===== src/rtl/instr_fetch_if.sv =====
// Fetch-side bundle: decoder control, ROM port and the instruction handed to decode.
// The master modport is the fetch unit; the slave modport is the surrounding core/ROM.
interface instr_fetch_if #(
   parameter int ADDR_W  = 6,
   parameter int INSTR_W = 20
);
   logic               start;
   logic               stall;
   logic               branch_en;
   logic [ADDR_W-1:0]  branch_target;
   logic               halt_req;
   logic [ADDR_W-1:0]  rom_addr;
   logic               rom_we;
   logic [INSTR_W-1:0] rom_din;
   logic [INSTR_W-1:0] instr;
   logic [ADDR_W-1:0]  instr_pc;
   logic               instr_valid;
   logic               halted;

   modport master (
      input  start, stall, branch_en, branch_target, halt_req, rom_din,
      output rom_addr, rom_we, instr, instr_pc, instr_valid, halted
   );

   modport slave (
      output start, stall, branch_en, branch_target, halt_req, rom_din,
      input  rom_addr, rom_we, instr, instr_pc, instr_valid, halted
   );
endinterface


===== src/rtl/instr_fetch.sv =====
// Program counter and fetch sequencer in front of a 1-cycle registered-read ROM.
// pc_q always names the address whose data is currently on rom_din.
module instr_fetch #(
   parameter int          ADDR_W   = 6,
   parameter int          INSTR_W  = 20,
   parameter int unsigned RESET_PC = 0
) (
   input  logic          clk,
   input  logic          rst,
   instr_fetch_if.master bus
);

   localparam logic [1:0] IDLE = 2'd0;
   localparam logic [1:0] RUN  = 2'd1;
   localparam logic [1:0] HALT = 2'd2;

   localparam logic [ADDR_W-1:0] PC_RST = ADDR_W'(RESET_PC);

   logic [1:0]        state, state_d;
   logic [ADDR_W-1:0] pc_q, nxt;
   logic              valid_q, valid_d;
   logic              accept;

   assign accept = valid_q & ~bus.stall;

   // NOTE: every output of this block gets a default first so no path leaves a latch.
   always_comb begin
      nxt     = pc_q;
      state_d = state;
      valid_d = 1'b0;
      if (rst) begin
         nxt     = PC_RST;
         state_d = IDLE;
      end else begin
         case (state)
            IDLE: begin
               nxt = PC_RST;
               if (bus.start) begin
                  state_d = RUN;
                  valid_d = 1'b1;
               end
            end
            RUN: begin
               if (accept && bus.branch_en) begin
                  // Branch outranks a simultaneous halt; the halt is dropped.
                  nxt     = bus.branch_target;
                  valid_d = 1'b1;
               end else if (accept && bus.halt_req) begin
                  nxt     = pc_q;
                  state_d = HALT;
               end else if (bus.stall && valid_q) begin
                  // Re-read the same word so rom_din stays stable next cycle.
                  nxt     = pc_q;
                  valid_d = 1'b1;
               end else begin
                  nxt     = pc_q + ADDR_W'(1);
                  valid_d = 1'b1;
               end
            end
            HALT: begin
               if (bus.start) begin
                  // The halting word was already accepted, so resume past it.
                  nxt     = pc_q + ADDR_W'(1);
                  state_d = RUN;
                  valid_d = 1'b1;
               end
            end
            default: begin
               nxt     = PC_RST;
               state_d = IDLE;
            end
         endcase
      end
   end

   // NOTE: sequential state uses non-blocking assignments so all registers update together.
   always_ff @(posedge clk) begin
      if (rst) begin
         state   <= IDLE;
         pc_q    <= PC_RST;
         valid_q <= 1'b0;
      end else begin
         state   <= state_d;
         pc_q    <= nxt;
         valid_q <= valid_d;
      end
   end

   assign bus.rom_addr    = nxt;
   assign bus.rom_we      = 1'b0;
   assign bus.instr       = INSTR_W'(bus.rom_din);
   assign bus.instr_pc    = pc_q;
   assign bus.instr_valid = valid_q;
   assign bus.halted      = (state == HALT);

endmodule


===== src/flat_wrapper.sv =====
// flat-port wrapper written by rule: the top's interface ports become plain ports
module instr_fetch_flat 
#(
   parameter int          ADDR_W   = 6,
   parameter int          INSTR_W  = 20,
   parameter int unsigned RESET_PC = 0
)
  (clk, rst, bus_start, bus_stall, bus_branch_en, bus_branch_target, bus_halt_req, bus_rom_din, bus_rom_addr, bus_rom_we, bus_instr, bus_instr_pc, bus_instr_valid, bus_halted);
  instr_fetch_if #(.ADDR_W(ADDR_W), .INSTR_W(INSTR_W)) bus_i ();
  input  logic clk;
  input  logic rst;
  input wire logic [$bits(bus_i.start)-1:0] bus_start;
  input wire logic [$bits(bus_i.stall)-1:0] bus_stall;
  input wire logic [$bits(bus_i.branch_en)-1:0] bus_branch_en;
  input wire logic [$bits(bus_i.branch_target)-1:0] bus_branch_target;
  input wire logic [$bits(bus_i.halt_req)-1:0] bus_halt_req;
  input wire logic [$bits(bus_i.rom_din)-1:0] bus_rom_din;
  output wire logic [$bits(bus_i.rom_addr)-1:0] bus_rom_addr;
  output wire logic [$bits(bus_i.rom_we)-1:0] bus_rom_we;
  output wire logic [$bits(bus_i.instr)-1:0] bus_instr;
  output wire logic [$bits(bus_i.instr_pc)-1:0] bus_instr_pc;
  output wire logic [$bits(bus_i.instr_valid)-1:0] bus_instr_valid;
  output wire logic [$bits(bus_i.halted)-1:0] bus_halted;
  assign bus_i.start = bus_start;
  assign bus_i.stall = bus_stall;
  assign bus_i.branch_en = bus_branch_en;
  assign bus_i.branch_target = bus_branch_target;
  assign bus_i.halt_req = bus_halt_req;
  assign bus_i.rom_din = bus_rom_din;
  assign bus_rom_addr = bus_i.rom_addr;
  assign bus_rom_we = bus_i.rom_we;
  assign bus_instr = bus_i.instr;
  assign bus_instr_pc = bus_i.instr_pc;
  assign bus_instr_valid = bus_i.instr_valid;
  assign bus_halted = bus_i.halted;
  instr_fetch #(.ADDR_W(ADDR_W), .INSTR_W(INSTR_W), .RESET_PC(RESET_PC)) u_core (.clk(clk), .rst(rst), .bus(bus_i));
endmodule

===== config.mk =====
export PLATFORM = ihp-sg13g2
export DESIGN_NAME = instr_fetch_flat
export DESIGN_NICKNAME = d
export VERILOG_FILES = /design/src/rtl/instr_fetch_if.sv /design/src/rtl/instr_fetch.sv /design/src/flat_wrapper.sv
export SDC_FILE = /design/constraint.sdc
export NUM_CORES = 1
export LEC_CHECK = 0
export BUFFER_PORTS_ARGS = -buffer_cell sg13g2_buf_2
export CORE_AREA = 24 24 87 90
export DETAILED_ROUTE_END_ITERATION = 7
export DIE_AREA = 0 0 111 114
export PLACE_DENSITY = 0.72
export SYNTH_ARGS = -nofsm -noshare
export SYNTH_HDL_FRONTEND = slang
export SYNTH_SLANG_ARGS = --single-unit

===== constraint.sdc =====
create_clock -name clk -period 1.3 [get_ports clk]
set_input_delay 0 -clock clk [delete_from_list [all_inputs] [get_ports clk]]
set_output_delay 0 -clock clk [all_outputs]
set_load 0.1 [all_outputs]

==> results of run 1 <==
==> synth_stat cells (2+ instances only) <==
| master | n |
|---|---|
| a21o_1 | 3 |
| a21oi_1 | 9 |
| a22oi_1 | 3 |
| and2_1 | 4 |
| and3_1 | 7 |
| buf_1 | 23 |
| dfrbpq_1 | 9 |
| inv_1 | 7 |
| nand2_1 | 6 |
| nand3_1 | 2 |
| nand3b_1 | 2 |
| nand4_1 | 3 |
| nor2_1 | 4 |
| nor2b_1 | 2 |
| nor3_1 | 5 |
| o21ai_1 | 11 |
| xnor2_1 | 4 |
==> path summary, 6_finish.rpt <==
check                    startpoint                     end  slack, ns  cells past startpoint
max          u_core.bus.instr_pc[0]         bus_rom_addr[5]       0.08                      5
max reg2reg  u_core.bus.instr_pc[0]  u_core.bus.instr_pc[5]       0.27                      4
min                 bus_rom_din[13]           bus_instr[13]    0.00008                      0
min reg2reg         u_core.state[1]         u_core.state[1]       0.40                      2
==> sequential cells by signal (all words and copies together), names as in the netlist <==
name,cells
u_core.bus.instr_pc,6
u_core.state,2
u_core.bus.instr_valid,1
==> layout make-up <==
class,count,share of cell area (%)
tie cells,10,4.26
flip-flops and latches,9,26.4
clock buffers,3,1.60
clock inverters,1,0.319
repair buffers,35,19.5
multi-input cells,74,45.7
inverters,7,2.23
==> kinds of logic (layout without fill, tap and decap cells) <==
logic type / count (synthesis) / after routing / synth area share (%)
compound gates: 27 / 27 / 18.2
xor+xnor: 5 / 5 / 4.96
buf+inv: 32 / 46 / 16.6
flops: 9 / 9 / 30.1
mux: 1 / 1 / 1.24
other cells: 2 / 10 / 0.991
simple gates: 41 / 41 / 27.9
==> report_power, final <==
group,switching (µW),internal (µW)
logic,81.2,42.3
registers,6.56,384
clock network,69.1,48.4
total,157,475
==> critical path: cells and delay by family, from the launching register on <==
| family | cells | cell delay [ns] |
|---|---|---|
| flip-flops | 1 | 0.24 |
| AND/OR/NAND/NOR | 2 | 0.36 |
| AO/OA/AOI/OAI | 2 | 0.30 |
| buffers and inverters | 1 | 0.15 |
==> timing repair <==
action	in CTS	in global routing
setup endpoints to repair	3	5
gates resized for setup	1	5
hold endpoints to repair	1	0
setup buffers	0	4
gates cloned	0	0
hold buffers	1	0
pin swaps	0	0
==> layer usage <==
layer,share of wire [%],up-vias,GRT usage (%)
Metal2,55,387,11.0
Metal3,42,31,6.19
Metal5,0,-,0
Metal1,-,423,-
Metal4,3.0,0,0.154
==> per-stage QoR <==
stage                     setup slack, ns  total power, µW  setup TNS, ns  instance area [µm²]
after global placement              0.218              509              0                 1600
after detailed placement            0.193              512              0                 1600
after floorplan                    -0.284              605         -0.646                 1540
after global routing              -0.0167              659        -0.0167                 1710
after CTS                          0.0400              630              0                 1650
final                              0.0770              632              0                 1710
==> impl_results.md, run 1 <==
- Status: completed
- Core Rows: 16
- Metal2 WL: 2050 µm
- DR vias/cell: 6.05
- Synth-to-Final Area Change: 16.5%
- Tapcells: 0
- Worst-path clk slew: 0.06 ns
- Clk sink count: 9
- First-pass GRT wire length: 5590 µm
- Layout filler cell count: 257
- Final Util: 44.8%
- Core area: 0.00380 mm²
- Crit Path Category: flop to output port
- Die Y: 114 µm
- CTS buffer count: 3
- Ys Warns: 1
- Number of nets with antenna violations after routing: 0
- RSZ-0062 raised after global routing: true
- Nature of the critical path endpoint: output port
- Final Skew: 0.00372 ns
- Top cell type's share of synthesized area: 30.1%
- Via Count: 841
- Pins over their fanout limit: 0
- Critical path arrival: 1.22 ns
- Period minus WS final: 1.22 ns
- Pwr Density: 370 mW/mm²
- H-Tree Depth: 1
- Fmax: 0.818 GHz
- Initial antenna violation count: 0
- GRT Overall Usage: 4.16%
- Largest cells by area after synthesis: dfrbpq_1, buf_1, o21ai_1
- DRC: 0
- Area leader, netlist: dfrbpq_1
- Metal3 WL: 1560 µm
- Placer Congestion: 0.519
- Clock latency on the worst-skew pair: 0.17 ns
- Vias in the first global route: 808
- Pin count of the biggest net entering global routing: 9
- Chip Width: 111 µm
- Leak: 0.135 µW
- Total gr overflow: 0
- Post-synth top flop: dfrbpq_1
- Mapped Area: 0.00146 mm²
- Pins over their slew limit: 0
- Dpl cells: 130
- Worst vdd ir: 6080 µV
- CP required: 1.30 ns
- Initial core utilization: 38.5%
- CP max-delay cell: dfrbpq_2
- Unique cell type count in the Yosys netlist: 30
- Measured slew at the worst slew-check pin: 0.281 ns
- Setup-failing EPs final: 0
- Inserted Diodes: 0
- Area of the multi-input gates: 780 µm²
- Post-synthesis sequential area ratio: 30.1%
- I/O pins: 67
- Final wirelength: 3720 µm
- Max FO, Critical Path: 7
- CP Cell Sequence: nand4_1 > or2_1 > a221oi_1 > a21oi_2 > buf_4
- #FFs+latches synth: 9
- Final hold vios: 0
- Routed Metal4 length: 111 µm
- Critical Path Start Type: flop
- Rel. slew slack: 88.8%
- Hold Crit Class: primary input to output port
- CTS tree: done
- First-pass detailed-route iteration total: 4
- Buffer depth of the longest clock path: 2
- PortBufs: 25
- CTS Root Cell: buf_2
- Synth Area per Inst: 12.5 µm²
- Final Non-Filler Cells: 139
- Final cycle utilization of the critical path: 94.1%
- Register area: 450 µm²
- Hold_ws: 0.0000817 ns
- Syn Inst Count: 117
- DIE AREA: 0.0127 mm²
- Share of layout cells above drive strength 1: 28.1%
- Starting DRT DRC Count: 73
- Commonest non-fill, non-tap cell in the layout: buf_2
- # nets final: 172
- Max-cap violations: 0
- DP Wirelength: 3000 µm
- Worst path max stage delay: 0.24 ns
- Average wire per standard cell: 26.8 µm
- Most frequent cells in the layout: buf_2, o21ai_1, tiehi
Power figures use the tool's default switching activity.
==> run 2: changes to the inputs <==
--- a/config.mk
+++ b/config.mk
@@ -6,10 +6,12 @@
 export NUM_CORES = 1
 export LEC_CHECK = 0
 export BUFFER_PORTS_ARGS = -buffer_cell sg13g2_buf_2
-export CORE_AREA = 24 24 87 90
+export CELL_PAD_IN_SITES_DETAIL_PLACEMENT = 1
+export CELL_PAD_IN_SITES_GLOBAL_PLACEMENT = 2
+export CORE_MARGIN = 24
+export CORE_UTILIZATION = 22
 export DETAILED_ROUTE_END_ITERATION = 7
-export DIE_AREA = 0 0 111 114
-export PLACE_DENSITY = 0.72
+export PLACE_DENSITY = 0.79
 export SYNTH_ARGS = -nofsm -noshare
 export SYNTH_HDL_FRONTEND = slang
 export SYNTH_SLANG_ARGS = --single-unit
==> run 2 against run 1 <==
Clock skew decreased by 0.0032 ns. Routed wire length increased by 1.0%. Combinational power about the same. Design area increased by 0.53%. Via count decreased by 3.3%. Final cell count decreased by 0.72%. First-iteration DRC count decreased by 9.6%. Sequential power about the same. Critical path depth unchanged. Fmax increased by 1.8%. Critical endpoint is now bus_rom_addr[0].
==> impl_results.md, run 2 (synthesized netlist as in run 1, its figures left out) <==
- PortBufs: 25 (unchanged)
- Final Non-Filler Cells: 138 (-0.72%)
- Clock latency on the worst-skew pair: 0.17 ns (about the same)
- Core Rows: 20 (+4)
- CTS tree: done
- Worst hold path depth: 0 (unchanged)
- Final hold vios: 0 (unchanged)
- DIE AREA: 0.0168 mm² (+33%)
- Placer Congestion: 0.481 (-7.2%)
- CP Buf/Inv Count: 2 (+1)
- Dpl cells: 131 (+0.77%)
- Via Count: 813 (-3.3%)
- Reg2reg start: u_core.bus.instr_pc[3]
- Chip Width: 130 µm (+17%)
- Average wire per standard cell: 27.3 µm (+1.8%)
- Starting DRT DRC Count: 66 (-9.6%)
- Inserted Diodes: 0 (unchanged)
- Leak: 0.264 µW (+96%)
- Period minus WS final: 1.20 ns (-0.0217 ns)
- H-Tree Depth: 1 (unchanged)
- Commonest non-fill, non-tap cell in the layout: buf_2
- Number of nets with antenna violations after routing: 0 (unchanged)
- Initial core utilization: 23.9% (-15 points)
- Largest delay share family, worst path: buffers and inverters
- Crit Path Category: flop to output port
- Critical Path Stages: 5 (unchanged)
- CP Cell Sequence: nand3b_1 > buf_1 > mux2_1 > a21o_1 > buf_2
- Final wirelength: 3760 µm (+1.0%)
- Max FO, Critical Path: 5 (-2)
- Status: completed
- Hold Crit Class: primary input to output port
- Core area: 0.00613 mm² (+61%)
- Rel. slew slack: 91.1% (+2.3 points)
- Pins over their slew limit: 0 (unchanged)
- Die Y: 130 µm (+14%)
- Metal2 WL: 1960 µm (-4.8%)
- Clk sink count: 9 (unchanged)
- Routed Metal4 length: 77 µm (-31%)
- DP Wirelength: 2980 µm (-0.45%)
- Worst-path clk slew: 0.04 ns (-0.02 ns)
- Measured slew at the worst slew-check pin: 0.223 ns (-0.0578 ns)
- CTS Root Cell: buf_4
- Metal3 WL: 1730 µm (+11%)
- First-pass GRT wire length: 5540 µm (-0.91%)
- First-pass detailed-route iteration total: 4 (unchanged)
- Most frequent cells in the layout: buf_2, o21ai_1, tiehi
- Dpl ws: 0.182 ns (-0.0115 ns)
- Worst vdd ir: 2280 µV (-63%)
- Total gr overflow: 0 (unchanged)
- Max-cap violations: 0 (unchanged)
- Nature of the critical path endpoint: output port
- # nets final: 171 (-0.58%)
- Pwr Density: 394 mW/mm² (+6.4%)
- CTS buffer count: 3 (unchanged)
- Buffer depth of the longest clock path: 2 (unchanged)
- Fmax: 0.832 GHz (+1.8%)
- GRT Overall Usage: 3.04% (-1.1 points)
- Pin count of the biggest net entering global routing: 9 (unchanged)
- Setup slack, reg-to-reg: 0.32 ns (+0.05 ns)
- Max reg flops: 6 (unchanged)
- CP max-delay cell: buf_2
- Critical Path Start Type: flop
- DR vias/cell: 5.89 (-2.6%)
- DRC: 0 (unchanged)
- Vias in the first global route: 877 (+8.5%)
- Initial antenna violation count: 0 (unchanged)
- CP required: 1.30 ns (about the same)
- I/O pins: 67 (unchanged)
- Share of layout cells above drive strength 1: 29.7% (+1.7 points)
- Worst path max stage delay: 0.22 ns (-0.02 ns)
- Synth-to-Final Area Change: 17.1%
- Total power: 676 µW (+6.9%)
- Post-CTS Hold Buffers: 0 (-1)
- CP startpoint: u_core.bus.instr_valid
- Tapcells: 0 (unchanged)
- Final Worst Setup Slack: 0.0988 ns (+0.0217 ns)
- Hold_ws: 0.0000817 ns (unchanged)
- Setup-failing EPs final: 0 (unchanged)
- Critical path arrival: 1.20 ns (-0.02 ns)
- Final cycle utilization of the critical path: 92.4% (-1.7 points)
- Hold path start: bus_rom_din[5]
- Final Skew: 0.000566 ns (-0.00315 ns)
- Pins over their fanout limit: 0 (unchanged)
- Reg2Reg Depth: 4 (unchanged)
[run 2: stage by stage]
stage / instance area [µm²] / utilization (%) / TNS, ns
after global routing: 1710 / 28.0 / -0.0231
after global placement: 1610 / 26.2 / 0
after detailed placement: 1610 / 26.2 / 0
final: 1710 / 28.0 / 0
after floorplan: 1540 / - / -0.646
after CTS: 1660 / 27.1 / 0
[run 2: final timing paths]
| kind | to |
|---|---|
| hold reg to reg | u_core.state[1] |
| setup / recovery | bus_rom_addr[0] |
| setup reg to reg | u_core.bus.instr_pc[5] |
| hold / removal | bus_instr[5] |
[run 2: layer usage]
layer	share of wire (%)	GRT usage, %	up-vias
Metal1	-	-	424
Metal2	52	7.21	369
Metal3	46	5.06	20
Metal4	2.0	0.170	0
Metal5	0	0	-
[run 2: where the power goes]
part / internal (µW) / total, µW / switching [µW]
logic: 41.3 / 126 / 84.6
clock network: 87.1 / 158 / 71.1
registers: 386 / 391 / 5.07
[run 2: layout make-up]
cell class	instances	area [µm²]
Fill cell	489	4420
Multi-Input combinational cell	74	787
Sequential cell	9	450
Timing Repair Buffer	34	318
Tie cell	10	72.6
Clock buffer	3	43.5
Inverter	7	38.1
Clock inverter	1	5.44
[run 2: what timing repair did]
action,4_1_cts,5_1_grt
setup endpoints to repair,2,5
endpoints found under the hold margin,0,0
cloned,0,0
setup buffers,0,3
resized for setup,1,6
==> run 3: changes to the inputs <==
--- a/config.mk
+++ b/config.mk
@@ -9,9 +9,10 @@
 export CELL_PAD_IN_SITES_DETAIL_PLACEMENT = 1
 export CELL_PAD_IN_SITES_GLOBAL_PLACEMENT = 2
 export CORE_MARGIN = 24
-export CORE_UTILIZATION = 22
+export CORE_UTILIZATION = 20
 export DETAILED_ROUTE_END_ITERATION = 7
-export PLACE_DENSITY = 0.79
+export PLACE_DENSITY = 0.76
+export REMOVE_ABC_BUFFERS = 1
 export SYNTH_ARGS = -nofsm -noshare
 export SYNTH_HDL_FRONTEND = slang
 export SYNTH_SLANG_ARGS = --single-unit
==> constraint.sdc (replaced) <==
create_clock -name clk -period 1.1 [get_ports clk]
set_input_delay 0 -clock clk [delete_from_list [all_inputs] [get_ports clk]]
set_output_delay 0 -clock clk [all_outputs]
set_load 0.1 [all_outputs]
==> run 3 against run 2 <==
Worst hold slack improved by 0.00086 ns. Via count increased by 10%. Non-clock buffer count increased by 15. The flow now finishes with violations (negative setup slack). Sequential share of layout area decreased by 3.9 points. Largest cell class unchanged. Core utilization increased by 1.9 points. Critical path depth increased by 1. Sequential power increased by 19%. Clock skew about the same. Die area increased by 6.2%. Design area increased by 18%. Clock-buffer cell count unchanged. Power increased by 22%. Critical endpoint is now bus_rom_addr[5].
==> impl_results.md, run 3 (synthesized netlist as in run 1, its figures left out) <==
- Status: complete, but fails checks
- Failing checks: negative setup slack
- Layout filler cell count: 523 (+7.0%)
- Power share of the combinational group: 20.8% (+2.2 points)
- Core Rows: 21 (+5.0%)
- CP required: 1.10 ns (-0.20 ns)
- Starting DRT DRC Count: 32 (-52%)
- Commonest non-fill, non-tap cell in the layout: buf_2
- I/O pins: 67 (unchanged)
- Clock share of power: 22.7% (-0.7 points)
- CP max-delay cell: dfrbpq_2
- Hold_ws: 0.000942 ns (+0.000861 ns)
- CP Cell Sequence: nand4_1 > buf_2 > or2_1 > a221oi_1 > a21oi_2 > buf_16
- Measured slew at the worst slew-check pin: 0.226 ns (+0.00296 ns)
- Internal power: 627 µW (+22%)
- Worst vdd ir: 3700 µV (+62%)
- Clk sink count: 9 (unchanged)
- Pins over their fanout limit: 0 (unchanged)
- GRT Overall Usage: 3.43% (+0.38 points)
- Final cycle utilization of the critical path: 105%
- Tapcells: 0 (unchanged)
- Pin count of the biggest net entering global routing: 9 (unchanged)
- Synth-to-Final Area Change: 38.3%
- Sw power: 194 µW (+21%)
- Final Worst Setup Slack: -0.0516 ns (-0.150 ns)
- Clock latency on the worst-skew pair: 0.17 ns (about the same)
- Initial antenna violation count: 0 (unchanged)
- Crit Path Category: flop to output port
- Share of layout cells above drive strength 1: 35.9% (+6.2 points)
- DR vias/cell: 5.87 (-0.37%)
- DP Wirelength: 3580 µm (+20%)
- CTS tree: done
- Pins over their slew limit: 0 (unchanged)
- Chip Width: 134 µm (+3.1%)
- Final Skew: 0.000679 ns (+0.000112 ns)
- Nature of the critical path endpoint: output port
- Number of nets with antenna violations after routing: 0 (unchanged)
- First-pass detailed-route iteration total: 4 (unchanged)
- Initial core utilization: 21.6% (-2.3 points)
- Setup-failing EPs final: 5 (+5)
- Leak: 0.294 µW (+11%)
- PortBufs: 25 (unchanged)
- Setup slack, reg-to-reg: 0.09 ns (-0.23 ns)
- Placer Congestion: 0.500 (+4.0%)
- Pwr Density: 406 mW/mm² (+2.9%)
- Critical path arrival: 1.15 ns (-0.05 ns)
- Fmax: 0.868 GHz
- Worst-path clk slew: 0.04 ns (about the same)
- # nets final: 186 (+8.8%)
- RSZ-0062 raised after global routing: true
- Via Count: 898 (+10%)
- Vias in the first global route: 949 (+8.2%)
- Total power: 821 µW (+22%)
- H-Tree Depth: 1 (unchanged)
- Total gr overflow: 0 (unchanged)
- Max FO, Critical Path: 7 (+2)
- Buffer depth of the longest clock path: 2 (unchanged)
- Critical Path Start Type: flop
- Max reg flops: 6 (unchanged)
- Hold Crit Class: primary input to output port
- CTS Root Cell: buf_4
- Die Y: 134 µm (+3.1%)
- DRC: 0 (unchanged)
- Post-CTS Hold Buffers: 0 (unchanged)
- Inserted Diodes: 0 (unchanged)
- DIE AREA: 0.0178 mm² (+6.2%)
- Max-cap violations: 0 (unchanged)
- Core area: 0.00678 mm² (+11%)
- Most frequent cells in the layout: buf_2, buf_1, o21ai_1
- Final wirelength: 4520 µm (+20%)
- Final hold vios: 0 (unchanged)
- Period minus WS final: 1.15 ns
- Average wire per standard cell: 29.5 µm (+8.3%)
- Rel. slew slack: 91.0% (-0.12 points)
- Total Neg Setup Slack: -0.133 ns (-0.133 ns)
- CTS buffer count: 3 (unchanged)
- First-pass GRT wire length: 6680 µm (+21%)
- Flop pwr share: 56.5% (-1.4 points)
- Switching Share: 23.7% (-0.14 points)
- Worst path max stage delay: 0.22 ns (about the same)
run 3: cell count changes in the layout (fill, tap and decap cells not counted), sizes merged:
cell / previous run / this run
buf: 37 / 52
run 3: worst max-delay path: cells and delay by family (launching register included):
kind                   cells  cell delay [ns]
buffers and inverters      2             0.22
AND/OR/NAND/NOR            2             0.21
flip-flops                 1             0.22
AO/OA/AOI/OAI              2             0.34
run 3: what timing repair did:
item	in CTS	in global routing
pin swaps	11	6
gates resized for setup	16	10
endpoints found under the setup margin	6	6
setup buffers	9	5
run 3: final timing paths:
| check | startpoint | end | cells after the start |
|---|---|---|---|
| worst max-delay path | u_core.bus.instr_pc[0] | bus_rom_addr[5] | 6 |
| worst min-delay path | bus_rom_din[0] | bus_instr[0] | 0 |
| worst max register to register | u_core.bus.instr_valid | u_core.bus.instr_pc[1] | 7 |
| worst min register to register | u_core.state[0] | u_core.state[1] | 3 |
run 3: cell type report:
type | instances | area [µm²] | area share (%)
Timing Repair Buffer | 49 | 588 | 29.0
Tie cell | 10 | 72.6 | 3.58
Inverter | 7 | 38.1 | 1.88
Clock inverter | 1 | 5.44 | 0.269
Clock buffer | 3 | 43.5 | 2.15
Multi-Input combinational cell | 74 | 826 | 40.8
Sequential cell | 9 | 452 | 22.3
run 3: layer usage:
metal | vias up | track usage, % | wire, µm
Metal1 | 448 | - | -
Metal4 | 0 | 0 | 124
Metal3 | 26 | 6.12 | 2160
Metal5 | - | 0 | 0
Metal2 | 424 | 7.74 | 2230
run 3: power groups by stage:
stage / registers, µW / logic [µW] / clock network [µW]
2_1_floorplan: 491 / 68.3 / 0
3_3_place_gp: 465 / 145 / 0
3_5_place_dp: 467 / 149 / 0
4_1_cts: 463 / 160 / 195
5_1_grt: 465 / 183 / 211
6_report: 464 / 171 / 187
run 3: stage by stage:
step	cells	setup WS [ns]	area, µm²	util [%]
2_1_floorplan	100	-0.681	1320	-
3_3_place_gp	135	0.0512	1780	26.2
3_5_place_dp	135	0.0112	1780	26.2
4_1_cts	148	-0.0563	1950	28.7
5_1_grt	153	-0.148	2020	29.9
6_report	153	-0.0516	2020	29.9
